$ cat src/rtl/fetch_ctrl_pkg.sv
// Shared types for the fetch front end: word types, reset PC,
// fetch FSM states and the redirect request bundle.
package fetch_ctrl_pkg;

    typedef logic [63:0] u64;
    typedef logic [31:0] u32;

    localparam u64 PCINIT = 64'h0000_0000_8000_0000;

    typedef enum logic [1:0] {
        IDLE,
        FETCH,
        DROP,
        WAIT_DEC
    } fetch_state_t;

    typedef struct packed {
        logic valid;
        u64   pc;
    } fetch_redirect_t;

endpackage

$ cat src/rtl/fetch_redirect_mux.sv
// Priority select between redirect sources (trap > branch).
// Ports: trap, br (redirect bundles) -> redir (any valid), target (winning PC).
module fetch_redirect_mux
    import fetch_ctrl_pkg::*;
(
    input  fetch_redirect_t trap,
    input  fetch_redirect_t br,
    output logic            redir,
    output u64              target
);

    always_comb begin
        redir  = trap.valid | br.valid;
        target = br.pc;
        unique case (1'b1)
            trap.valid: target = trap.pc;
            default:    target = br.pc;
        endcase
    end

endmodule

$ cat src/rtl/fetch_ctrl.sv
// Fetch PC sequencer: drives the instruction-bus request/response
// handshake, applies trap/branch redirects and holds one instruction
// for decode.
// Ports: clk, reset (sync, active-high); ireq_valid/ireq_addr out,
// iresp_ok/iresp_data in; if_valid/if_pc/if_instr out, if_ready in;
// redir_trap_*/redir_br_* in; pc out (current fetch PC).
module fetch_ctrl
    import fetch_ctrl_pkg::*;
#(
    parameter u64 RESET_PC    = PCINIT,
    parameter int INSTR_BYTES = 4
) (
    input  logic        clk,
    input  logic        reset,
    output logic        ireq_valid,
    output logic [63:0] ireq_addr,
    input  logic        iresp_ok,
    input  logic [31:0] iresp_data,
    output logic        if_valid,
    output logic [63:0] if_pc,
    output logic [31:0] if_instr,
    input  logic        if_ready,
    input  logic        redir_trap_valid,
    input  logic [63:0] redir_trap_pc,
    input  logic        redir_br_valid,
    input  logic [63:0] redir_br_pc,
    output logic [63:0] pc
);

    localparam u64 STEP = u64'(INSTR_BYTES);

    fetch_state_t state, state_n;
    u64           pc_q, pc_n;
    u64           pend_pc, pend_pc_n;
    u64           buf_pc, buf_pc_n;
    u32           buf_instr, buf_instr_n;

    fetch_redirect_t trap_src, br_src;
    logic            redir;
    u64              target;

    assign trap_src = '{valid: redir_trap_valid, pc: redir_trap_pc};
    assign br_src   = '{valid: redir_br_valid, pc: redir_br_pc};

    fetch_redirect_mux u_redir_mux (
        .trap   (trap_src),
        .br     (br_src),
        .redir  (redir),
        .target (target)
    );

    always_ff @(posedge clk) begin
        if (reset) begin
            state     <= IDLE;
            pc_q      <= RESET_PC;
            pend_pc   <= '0;
            buf_pc    <= '0;
            buf_instr <= '0;
        end else begin
            state     <= state_n;
            pc_q      <= pc_n;
            pend_pc   <= pend_pc_n;
            buf_pc    <= buf_pc_n;
            buf_instr <= buf_instr_n;
        end
    end

    always_comb begin
        state_n     = state;
        pc_n        = pc_q;
        pend_pc_n   = pend_pc;
        buf_pc_n    = buf_pc;
        buf_instr_n = buf_instr;
        unique case (state)
            IDLE: begin
                state_n = FETCH;
                if (redir) pc_n = target;
            end
            FETCH: begin
                if (redir && iresp_ok) begin
                    pc_n = target;
                end else if (redir) begin
                    // Request still in flight: keep the address stable
                    // and remember where to go once it returns.
                    pend_pc_n = target;
                    state_n   = DROP;
                end else if (iresp_ok) begin
                    buf_pc_n    = pc_q;
                    buf_instr_n = iresp_data;
                    pc_n        = pc_q + STEP;
                    state_n     = WAIT_DEC;
                end
            end
            DROP: begin
                if (redir) pend_pc_n = target;
                if (iresp_ok) begin
                    pc_n    = redir ? target : pend_pc;
                    state_n = FETCH;
                end
            end
            WAIT_DEC: begin
                if (redir) begin
                    pc_n    = target;
                    state_n = FETCH;
                end else if (if_ready) begin
                    state_n = FETCH;
                end
            end
            default: state_n = IDLE;
        endcase
    end

    assign ireq_valid = (state == FETCH) || (state == DROP);
    assign ireq_addr  = pc_q;
    assign pc         = pc_q;
    // A redirect kills the buffered instruction in the same cycle.
    assign if_valid   = (state == WAIT_DEC) && !redir;
    assign if_pc      = buf_pc;
    assign if_instr   = buf_instr;

endmodule

$ cat config.mk
export PLATFORM = asap7
export DESIGN_NAME = fetch_ctrl
export DESIGN_NICKNAME = d
export VERILOG_FILES = /design/src/rtl/fetch_ctrl_pkg.sv /design/src/rtl/fetch_redirect_mux.sv /design/src/rtl/fetch_ctrl.sv
export SDC_FILE = /design/constraint.sdc
export NUM_CORES = 1
export LEC_CHECK = 0
export ABC_AREA = 1
export BUFFER_PORTS_ARGS = -buffer_cell BUFx2_ASAP7_75t_R
export CAP_MARGIN = 10
export CORE_UTILIZATION = 30
export CORNER = TC
export CTS_CLUSTER_SIZE = 10
export DETAILED_ROUTE_END_ITERATION = 16
export PLACE_DENSITY_LB_ADDON = 0.15
export SETUP_SLACK_MARGIN = 50.0
export SLEW_MARGIN = 0
export SYNTH_ARGS = -nofsm -noshare
export SYNTH_HDL_FRONTEND = slang
export SYNTH_SLANG_ARGS = --single-unit
$ cat constraint.sdc
# times in ps, capacitances in fF
create_clock -name clk -period 680 [get_ports clk]
set_clock_uncertainty 5 [all_clocks]
set_input_delay 68 -clock clk [delete_from_list [all_inputs] [get_ports clk]]
set_output_delay 68 -clock clk [all_outputs]
set_load 10 [all_outputs]
## After elaboration in Yosys (flattened, before gate mapping)

Index checks and enable logic that the tools add are counted.

| cells by class | value |
|---|---|
| muxes and demuxes | 17 |
| reductions and logical operators | 11 |
| add/sub/neg operators | 1 |
| equality and inequality tests | 10 |
| bitwise operators | 3 |

Operators by type and width:

| operator | number |
|---|---|
| 64-bit two-way mux | 8 |
| 64-bit case mux with 3 select lines | 1 |
| 64-bit case mux with 2 select lines | 1 |
| 64-bit by 3-bit adder with 64-bit output (second input constant) | 1 |
| 2-bit two-way mux | 6 |
| 3-bit inequality test (second input constant) | 4 |
| 4-bit AND reduction | 3 |
| 2-bit case mux with 4 select lines | 1 |
| 2-bit equality test (second input constant) | 2 |
| 2-bit inequality test (second input constant) | 2 |
| 2-bit by 1-bit equality test with 1-bit output (second input constant) | 1 |
| 1-bit logical AND | 2 |
| 2-bit zero test | 1 |
| 2-bit by 1-bit inequality test with 1-bit output (second input constant) | 1 |
| 1-bit NOT | 2 |
| 2-bit AND reduction | 1 |
| 2-bit nonzero test | 1 |
| 2-bit OR reduction | 1 |
| 1-bit zero test | 1 |
| 1-bit logical OR | 1 |
| 1-bit bitwise OR | 1 |

| storage, ports and cells | value |
|---|---|
| register bits after elaboration | 226 |
| output and inout port bits | 226 |
| bits of input ports | 166 |

## Logic depth before layout (Yosys ltp)

Gate-level depths: netlist of the first run.

| depth | value |
|---|---|
| depth after elaboration | 5 |
| gate-level depth with buffers | 12 |
| mapped depth without buffers | 11 |

## By module

Synthesis of the first run repeated with hierarchy kept, for this count alone.

| unflattened totals | value |
|---|---|
| cell total of the unflattened synthesis | 1,866 |
| area, all modules | 221.179 µm² |

Modules (own cells, without submodules):

| module | instances | cells an instance | seq. area each (µm²) | area each (µm²) |
|---|---|---|---|---|
| fetch_ctrl | 1 | 1,658 | 65.902 | 195.809 |
| fetch_redirect_mux | 1 | 208 | 0.000 | 25.369 |

## Worst setup path after synthesis of the first run

No wires, ideal clock.

| timing | value |
|---|---|
| kind | flip-flop to flip-flop |
| start | register pc_q[4], in the netlist ireq_addr[4] |
| end | register pc_q[34], in the netlist ireq_addr[34] |
| cell stages (with the launch flop) | 10 |
| slack | 372.2 ps |
| data required time | 658.3 ps |
| path buffers | 0 |
| arrival time | 286.1 ps |
| path through | DFFHQNx1 -> INVx2 -> NAND2x2 -> NOR2x2 -> NAND2x2 -> NOR2x1 -> AO21x1 -> NAND2x1 -> AO21x1 -> AND2x2 |

| on the way | value |
|---|---|
| word-level cells in the longest chain between the ends | 5 |

RTL lines:

| item | line | text |
|---|---|---|
| start: declaration | fetch_ctrl.sv:33 | `u64 pc_q, pc_n;` |
| start signal: assignment | fetch_ctrl.sv:61 | `pc_q <= pc_n;` |
| 64-bit by 3-bit adder with 64-bit output | fetch_ctrl.sv:90 | `pc_n = pc_q + STEP;` |
| 64-bit two-way mux | fetch_ctrl.sv:87 | `end else if (iresp_ok) begin` |
| 64-bit two-way mux | fetch_ctrl.sv:82 | `end else if (redir) begin` |
| 64-bit two-way mux | fetch_ctrl.sv:80 | `if (redir && iresp_ok) begin` |
| 64-bit case mux with 3 select lines | fetch_ctrl.sv:74 | `unique case (state)` |

Every way passes these cells. The select of a mux whose other input is x is not followed.
A chain may end at the register's enable or synchronous reset.

## Final worst setup path of the first run

| timing | value |
|---|---|
| start | register state[0] |
| end | output port ireq_valid |

| on the way | value |
|---|---|
| word-level cells in the longest chain between the ends | 2 |
| elaborated cells between the ends (all ways) | 3 |
| those cells by class | 2 x eq/ne; 1 x reduce/logical |

RTL lines:

| item | line | text |
|---|---|---|
| start: declaration | fetch_ctrl.sv:32 | `fetch_state_t state, state_n;` |
| start signal: assignment | fetch_ctrl.sv:60 | `state <= state_n;` |
| 2-bit by 1-bit equality test with 1-bit output or 2-bit equality test (tied branches) | fetch_ctrl.sv:113 | `assign ireq_valid = (state == FETCH) \|\| (state == DROP);` |
| 1-bit logical OR (*) | fetch_ctrl.sv:113 |  |
| end: declaration | fetch_ctrl.sv:15 | `output logic ireq_valid,` |

Every way passes the cells marked *; elsewhere a longest branch is shown, timed or not.

==> results of run 1 <==
-- cell families (layout without fill, tap and decap cells) --
family | after synthesis | in the layout | synth area share
compound gates | 616 | 616 | 0.3005
buf+inv | 435 | 676 | 0.1175
flops | 226 | 226 | 0.3062
simple gates | 655 | 655 | 0.2759
-- layer usage --
metal,global-route usage,vias up
M7,0,-
M6,0,0
M5,0.02646,2
M4,0.02437,267
M3,0.1779,1008
M2,0.2293,9511
M1,-,6749
-- cells in the mapped netlist, drive strengths merged --
| cell type | instances | area share |
|---|---|---|
| AND2 | 99 | 0.041 |
| AND3 | 15 | 0.0061 |
| AND4 | 1 | 0.00047 |
| AO21 | 225 | 0.091 |
| AO22 | 2 | 0.0012 |
| AO221 | 1 | 0.00068 |
| AO32 | 8 | 0.0043 |
| AOI21 | 66 | 0.036 |
| AOI211 | 3 | 0.0024 |
| AOI22 | 6 | 0.0041 |
| AOI221 | 8 | 0.0076 |
| BUF | 195 | 0.068 |
| DFFHQN | 226 | 0.31 |
| INV | 240 | 0.049 |
| NAND2 | 268 | 0.11 |
| NOR2 | 219 | 0.091 |
| NOR3 | 6 | 0.0045 |
| OA21 | 124 | 0.059 |
| OA211 | 142 | 0.077 |
| OA22 | 3 | 0.0020 |
| OAI21 | 28 | 0.015 |
| OR3 | 15 | 0.0061 |
| OR4 | 32 | 0.015 |
-- worst register-to-register path, stage by stage, from the launching register on --
cell	delay (ps)
DFFHQNx1	83
INVx1	43
NOR2x2	58
INVx1	37
AND2x4	63
INVx2	105
BUFx6f	96
NAND2x1	31
OA211x2	29
-- area by class of cell --
cell class | count | area [um^2] | share of cell area
Clock buffer | 27 | 8.223 | 0.03340
Clock inverter | 1 | 0.07290 | 0.0002961
Inverter | 240 | 10.69 | 0.04340
Multi-Input combinational cell | 1271 | 124.1 | 0.5038
Sequential cell | 226 | 65.90 | 0.2676
Tap cell | 246 | 7.173 | 0.02913
Timing Repair Buffer | 408 | 30.11 | 0.1223
-- power breakdown --
part	total, W	internal [W]	switching (W)	leakage [nW]
combinational	0.000526	0.000179	0.000347	152
sequential	0.000511	0.000463	0.0000472	50.5
clock	0.000419	0.000255	0.000164	13.1
-- stage by stage --
| step | power (W) | instances | hold slack, ps | setup WS (ps) |
|---|---|---|---|---|
| after floorplan | 0.0009604 | 1932 | 46.29 | 372.2 |
| after global placement | 0.001046 | 2391 | 47.36 | 136.6 |
| after detailed placement | 0.001047 | 2391 | 48.02 | 133.0 |
| after CTS | 0.001464 | 2419 | 11.56 | 103.8 |
| after global routing | 0.001499 | 2419 | 12.99 | 80.49 |
| final | 0.001456 | 2419 | 17.87 | 107.7 |
-- how the worst max path moves through the flow --
stage                 startpoint             to  slack, ps  cells past startpoint
floorplan           ireq_addr[4]  ireq_addr[34]        372                      9
global placement        state[0]    pend_pc[36]        137                      8
detailed placement      state[0]    pend_pc[32]        133                      8
CTS                     state[0]     ireq_valid        104                      5
global route            state[0]     ireq_valid         80                      5
finish                  state[0]     ireq_valid        108                      5
-- state kept, by name, indices dropped and copies added, names as in the netlist --
name,count
if_instr,32
if_pc,64
ireq_addr,64
pend_pc,64
state,2
==> flow_summary.ini, run 1 <==
[worst_setup_path]
crit_buf_inv = 3
rrSetupSlack_ps = 118
slowest_stage = DFFHQNx1
path_cells = INVx1, NOR2x2, NOR2x2, INVx1, BUFx2
r2r_end = pend_pc[32]
crit_fanout = 24
crit_type = flop to output port
critPathTopFamily = buffers and inverters
rr_worst_depth = 8
end_kind = output port
cp-start-kind = flop
max_stage_delay_ps = 86
r2r_start = state[0]
cp.required_ps = 607
crit_arrival_ps = 499

[min_path]
holdPathStages = 3
hold-path-endpoint = if_instr[21]
min_path_type = primary input to flop
hold_start = iresp_data[21]

[logic_synthesis]
netlist-cell-type-count = 30
synth_fp_nets = 2098
synth_seq_cells = 226
ys_seq_area_frac = 0.3062
syn_area_um2 = 215.2
yosys_warnings = 1
syn_inst = 1932
syn_area_per_cell_um2 = 0.1114

[detailed_routing]
wl_per_cell_um = 2.798
dr_total_vias = 17537
wirelength_um = 6769
wl_m2_um = 2894
antenna_left = 0
avgViaCountPerCell = 7.250
dr.pass1.iters = 4
drt_iter0_markers = 392
dr_wl_m3_um = 3034
wl_m4_um = 511
highest_layer = M6
drc_errors = 0

[sta]
finalCritPeriodShare = 0.8416
timing_worst_slew_pin_value_ps = 407.1
drv_slew = 75
setup_tns_ps = 0
timing_hold_violations_final = 0
min_period_ps = 572.3
maxSlewHeadroom = -0.2720
fmax_ghz = 1.747
finalSetupViolCount = 0
rsz0062_at_grt = false

[power_and_ir_drop]
p_leak_nw = 215.8
ir_drop_uv = 2394
p_per_area_nw_per_um2 = 5912

[global_route]
grt_first_pass_wirelength_um = 9623
grt_start_max_net_pins = 138
grt.total_usage = 0.09364
grt_overflow = 0
grt_pass1_vias = 15711

[cells_and_area]
layout_commonest_cell = BUFx2
design_area_um2 = 246.2
antennaDiodeCount = 0
area_delta_synth_final_pct = 14.39
fin_util = 0.3481
final_cell_mix = BUFx2 (391), NAND2x1 (257), INVx1 (232), DFFHQNx1 (226), AO21x1 (225)
fillerInstances = 3614
nets = 2339
drive_gt1_frac = 0.3824

[floorplan]
fp.dieW_um = 28.79
dieArea_um2 = 828.6
die_y_um = 28.79
io_pins = 392
start_util = 0.3043
core_area_um2 = 707.3
rows = 98

[outcome]
violations = slew limit
status = finished, violations left

[place]
gp_congestion = 0.5884
dpl_cell_area_um2 = 237.9
portBuffers = 391
hpwl_um = 5157

[flow_run]
drv_cap = 0

[clock_network]
root_buffer = BUFx8
cts.sinks = 226
postCtsHoldBufs = 0
clk_pin_slew_ps = 11
cts-resized-gates = 0
clk_latency_ps = 96
clock_path_buffers = 3
cts.htree.levels = 1
cts_buffers = 26
cts_tree = built
post-cts-setup-buffers = 0
(Power assumes the default switching activity.)
==> inputs of run 2 (changes only) <==
- ABC_AREA: 1 -> 0
- clock period: 680 -> 590 ps (I/O delays scaled with it)
==> run 2 against run 1 <==
- the run now ends clean
- global-route usage is 0.47 points higher
- register-to-register slack better by 5 ps
- setup slack improved by 15 ps
- utilization increased by 0.11 points
- flip-flop and latch count stayed put
- routed wire length is 1.0% higher
- synthesized area fell by 3.8%
- worst hold slack lost 9.9 ps
- final area shrank 2.5%
- critical path type is now flop to flop
- largest cell class unchanged
- critical path depth up 1
==> flow_summary.ini, run 2 <==
[outcome]
status = finished clean

[min_path]
min_path_type = primary input to flop

[logic_synthesis]
netlist-cell-type-count = 35
syn_inst = 1794
synth_most_common_cell = DFFHQNx1
synth_top_area_share = 0.3182
synth_seq_cells = 226
synth_area_leaders = DFFHQNx1 (32%), OA211x2 (9.2%), BUFx2 (7.6%)
syn_area_per_cell_um2 = 0.1155
synth_top_area_cell = DFFHQNx1
synth_fp_nets = 1960
synthFlopType = DFFHQNx1
yosys_warnings = 1
ys_async_sr_fraction = 0
syn_area_um2 = 207.1
ys_seq_area_frac = 0.3182
yosys-top-cells-count = DFFHQNx1 (226), BUFx2 (215), INVx1 (195)

[cells_and_area]
nets = 2218
drive_gt1_frac = 0.4673
fillerInstances = 3424
final_cell_mix = BUFx2 (421), DFFHQNx1 (226), INVx1 (193), OA211x2 (163), AND2x2 (158)
antennaDiodeCount = 0
layout_commonest_cell = BUFx2
area_delta_synth_final_pct = 15.89

[sta]
finalSetupViolCount = 0
rsz0062_at_grt = false
fin_ws_ps = 122.6
setup_tns_ps = 0
hold_slack_ps = 7.993
drv_slew = 0
timing_worst_slew_pin_value_ps = 267.9
min_period_ps = 467.4
fmax_ghz = 2.140
timing_hold_violations_final = 0
maxSlewHeadroom = 0.1628
finalCritPeriodShare = 0.7922

[clock_network]
cts_buffers = 26
clk_latency_ps = 95
cts.sinks = 226
root_buffer = BUFx8
clock_path_buffers = 3
cts_tree = built
clk_pin_slew_ps = 12
cts.htree.levels = 1

[global_route]
grtUsagem2 = 0.2555
grt_util_m4 = 0.03166
grtUsagem3 = 0.1740
grt_first_pass_wirelength_um = 9704
grt.total_usage = 0.09832
grt_overflow = 0
grt_pass1_vias = 15290
grt_start_max_net_pins = 126
busiest_layer = M2

[worst_setup_path]
rrSetupSlack_ps = 123
slowest_stage = OR3x1
crit_type = flop to flop
cp-start-kind = flop
crit_fanout = 13
max_stage_delay_ps = 84
crit_arrival_ps = 544
path_cells = OR5x1, OR4x1, OR3x1, OR4x1, OA211x2, OA211x2
end_kind = flop
cp.required_ps = 667

[detailed_routing]
wl_m2_um = 3042
wl_per_cell_um = 2.979
antenna_left = 0
avgViaCountPerCell = 7.629
drt_iter0_markers = 450
drc_errors = 0
dr_total_vias = 17508
wl_m4_um = 706
dr_wl_m3_um = 2848
dr.pass1.iters = 4
wirelength_um = 6837

[place]
place_worst_setup_slack_ps = 118.7
portBuffers = 391
gp_congestion = 0.6057
hpwl_um = 5052

[floorplan]
core_area_um2 = 687.3
fp.dieW_um = 28.28
dieArea_um2 = 799.5
die_y_um = 28.28
rows = 97
io_pins = 392
start_util = 0.3014

[power_and_ir_drop]
ir_drop_uv = 2808
p_per_area_nw_per_um2 = 6316
p_leak_nw = 220.3
report.power.total_w = 0.001516

[flow_run]
drv_cap = 0
-- run 2: layer usage --
metal	part of all wire	up-vias
M1	-	6614
M2	0.44	9475
M3	0.42	1183
M4	0.10	234
M5	0.035	2
M6	0	0
M7	0	-
-- run 2: kinds of logic after synthesis --
| group | share of synthesized area |
|---|---|
| and+or+nand+nor | 0.2613 |
| AOI/OAI and AO/OA | 0.3010 |
| buffers and inverters | 0.1180 |
| DFF | 0.3182 |
| xor gates and xnor gates | 0.001549 |
-- run 2: cell type report --
| type | instances | area, um^2 | area share |
|---|---|---|---|
| Timing Repair Buffer | 447 | 33.37 | 0.1390 |
| Clock buffer | 27 | 8.223 | 0.03425 |
| Inverter | 195 | 8.602 | 0.03583 |
| Tap cell | 243 | 7.086 | 0.02952 |
| Sequential cell | 226 | 65.90 | 0.2745 |
| Clock inverter | 1 | 0.07290 | 0.0003037 |
| Multi-Input combinational cell | 1156 | 116.8 | 0.4865 |
-- run 2: worst paths after layout --
path | to | depth (start not counted) | startpoint
worst max register to register | ireq_addr[49] | 6 | ireq_addr[4]
worst max-delay path | ireq_addr[49] | 6 | ireq_addr[4]
worst min-delay path | if_instr[10] | 3 | iresp_data[10]
worst min register to register | pend_pc[39] | 1 | pend_pc[39]
-- run 2: worst max-delay path: cells and delay by family, from the launching register on --
family	cells	cell delay [ps]
AND/OR/NAND/NOR	4	293
flip-flops	1	77
AO/OA/AOI/OAI	2	73
-- run 2: repair_timing --
item | in CTS | in global routing
hold endpoints to repair | 32 | 0
resized for setup | 0 | 0
hold buffers | 32 | 0
setup buffers | 0 | 0
-- run 2: per-stage QoR --
stage / cell area, um^2 / utilization / cells
global route: 240.1 / 0.3493 / 2295
finish: 240.1 / 0.3493 / 2295
detailed placement: 229.4 / 0.3338 / 2235
CTS: 240.1 / 0.3493 / 2295
global placement: 229.4 / 0.3338 / 2235
floorplan: 207.1 / - / 1794
-- run 2: where the power goes --
part	switching [W]	internal, W
sequential	0.0000431	0.000510
clock	0.000190	0.000294
combinational	0.000304	0.000175
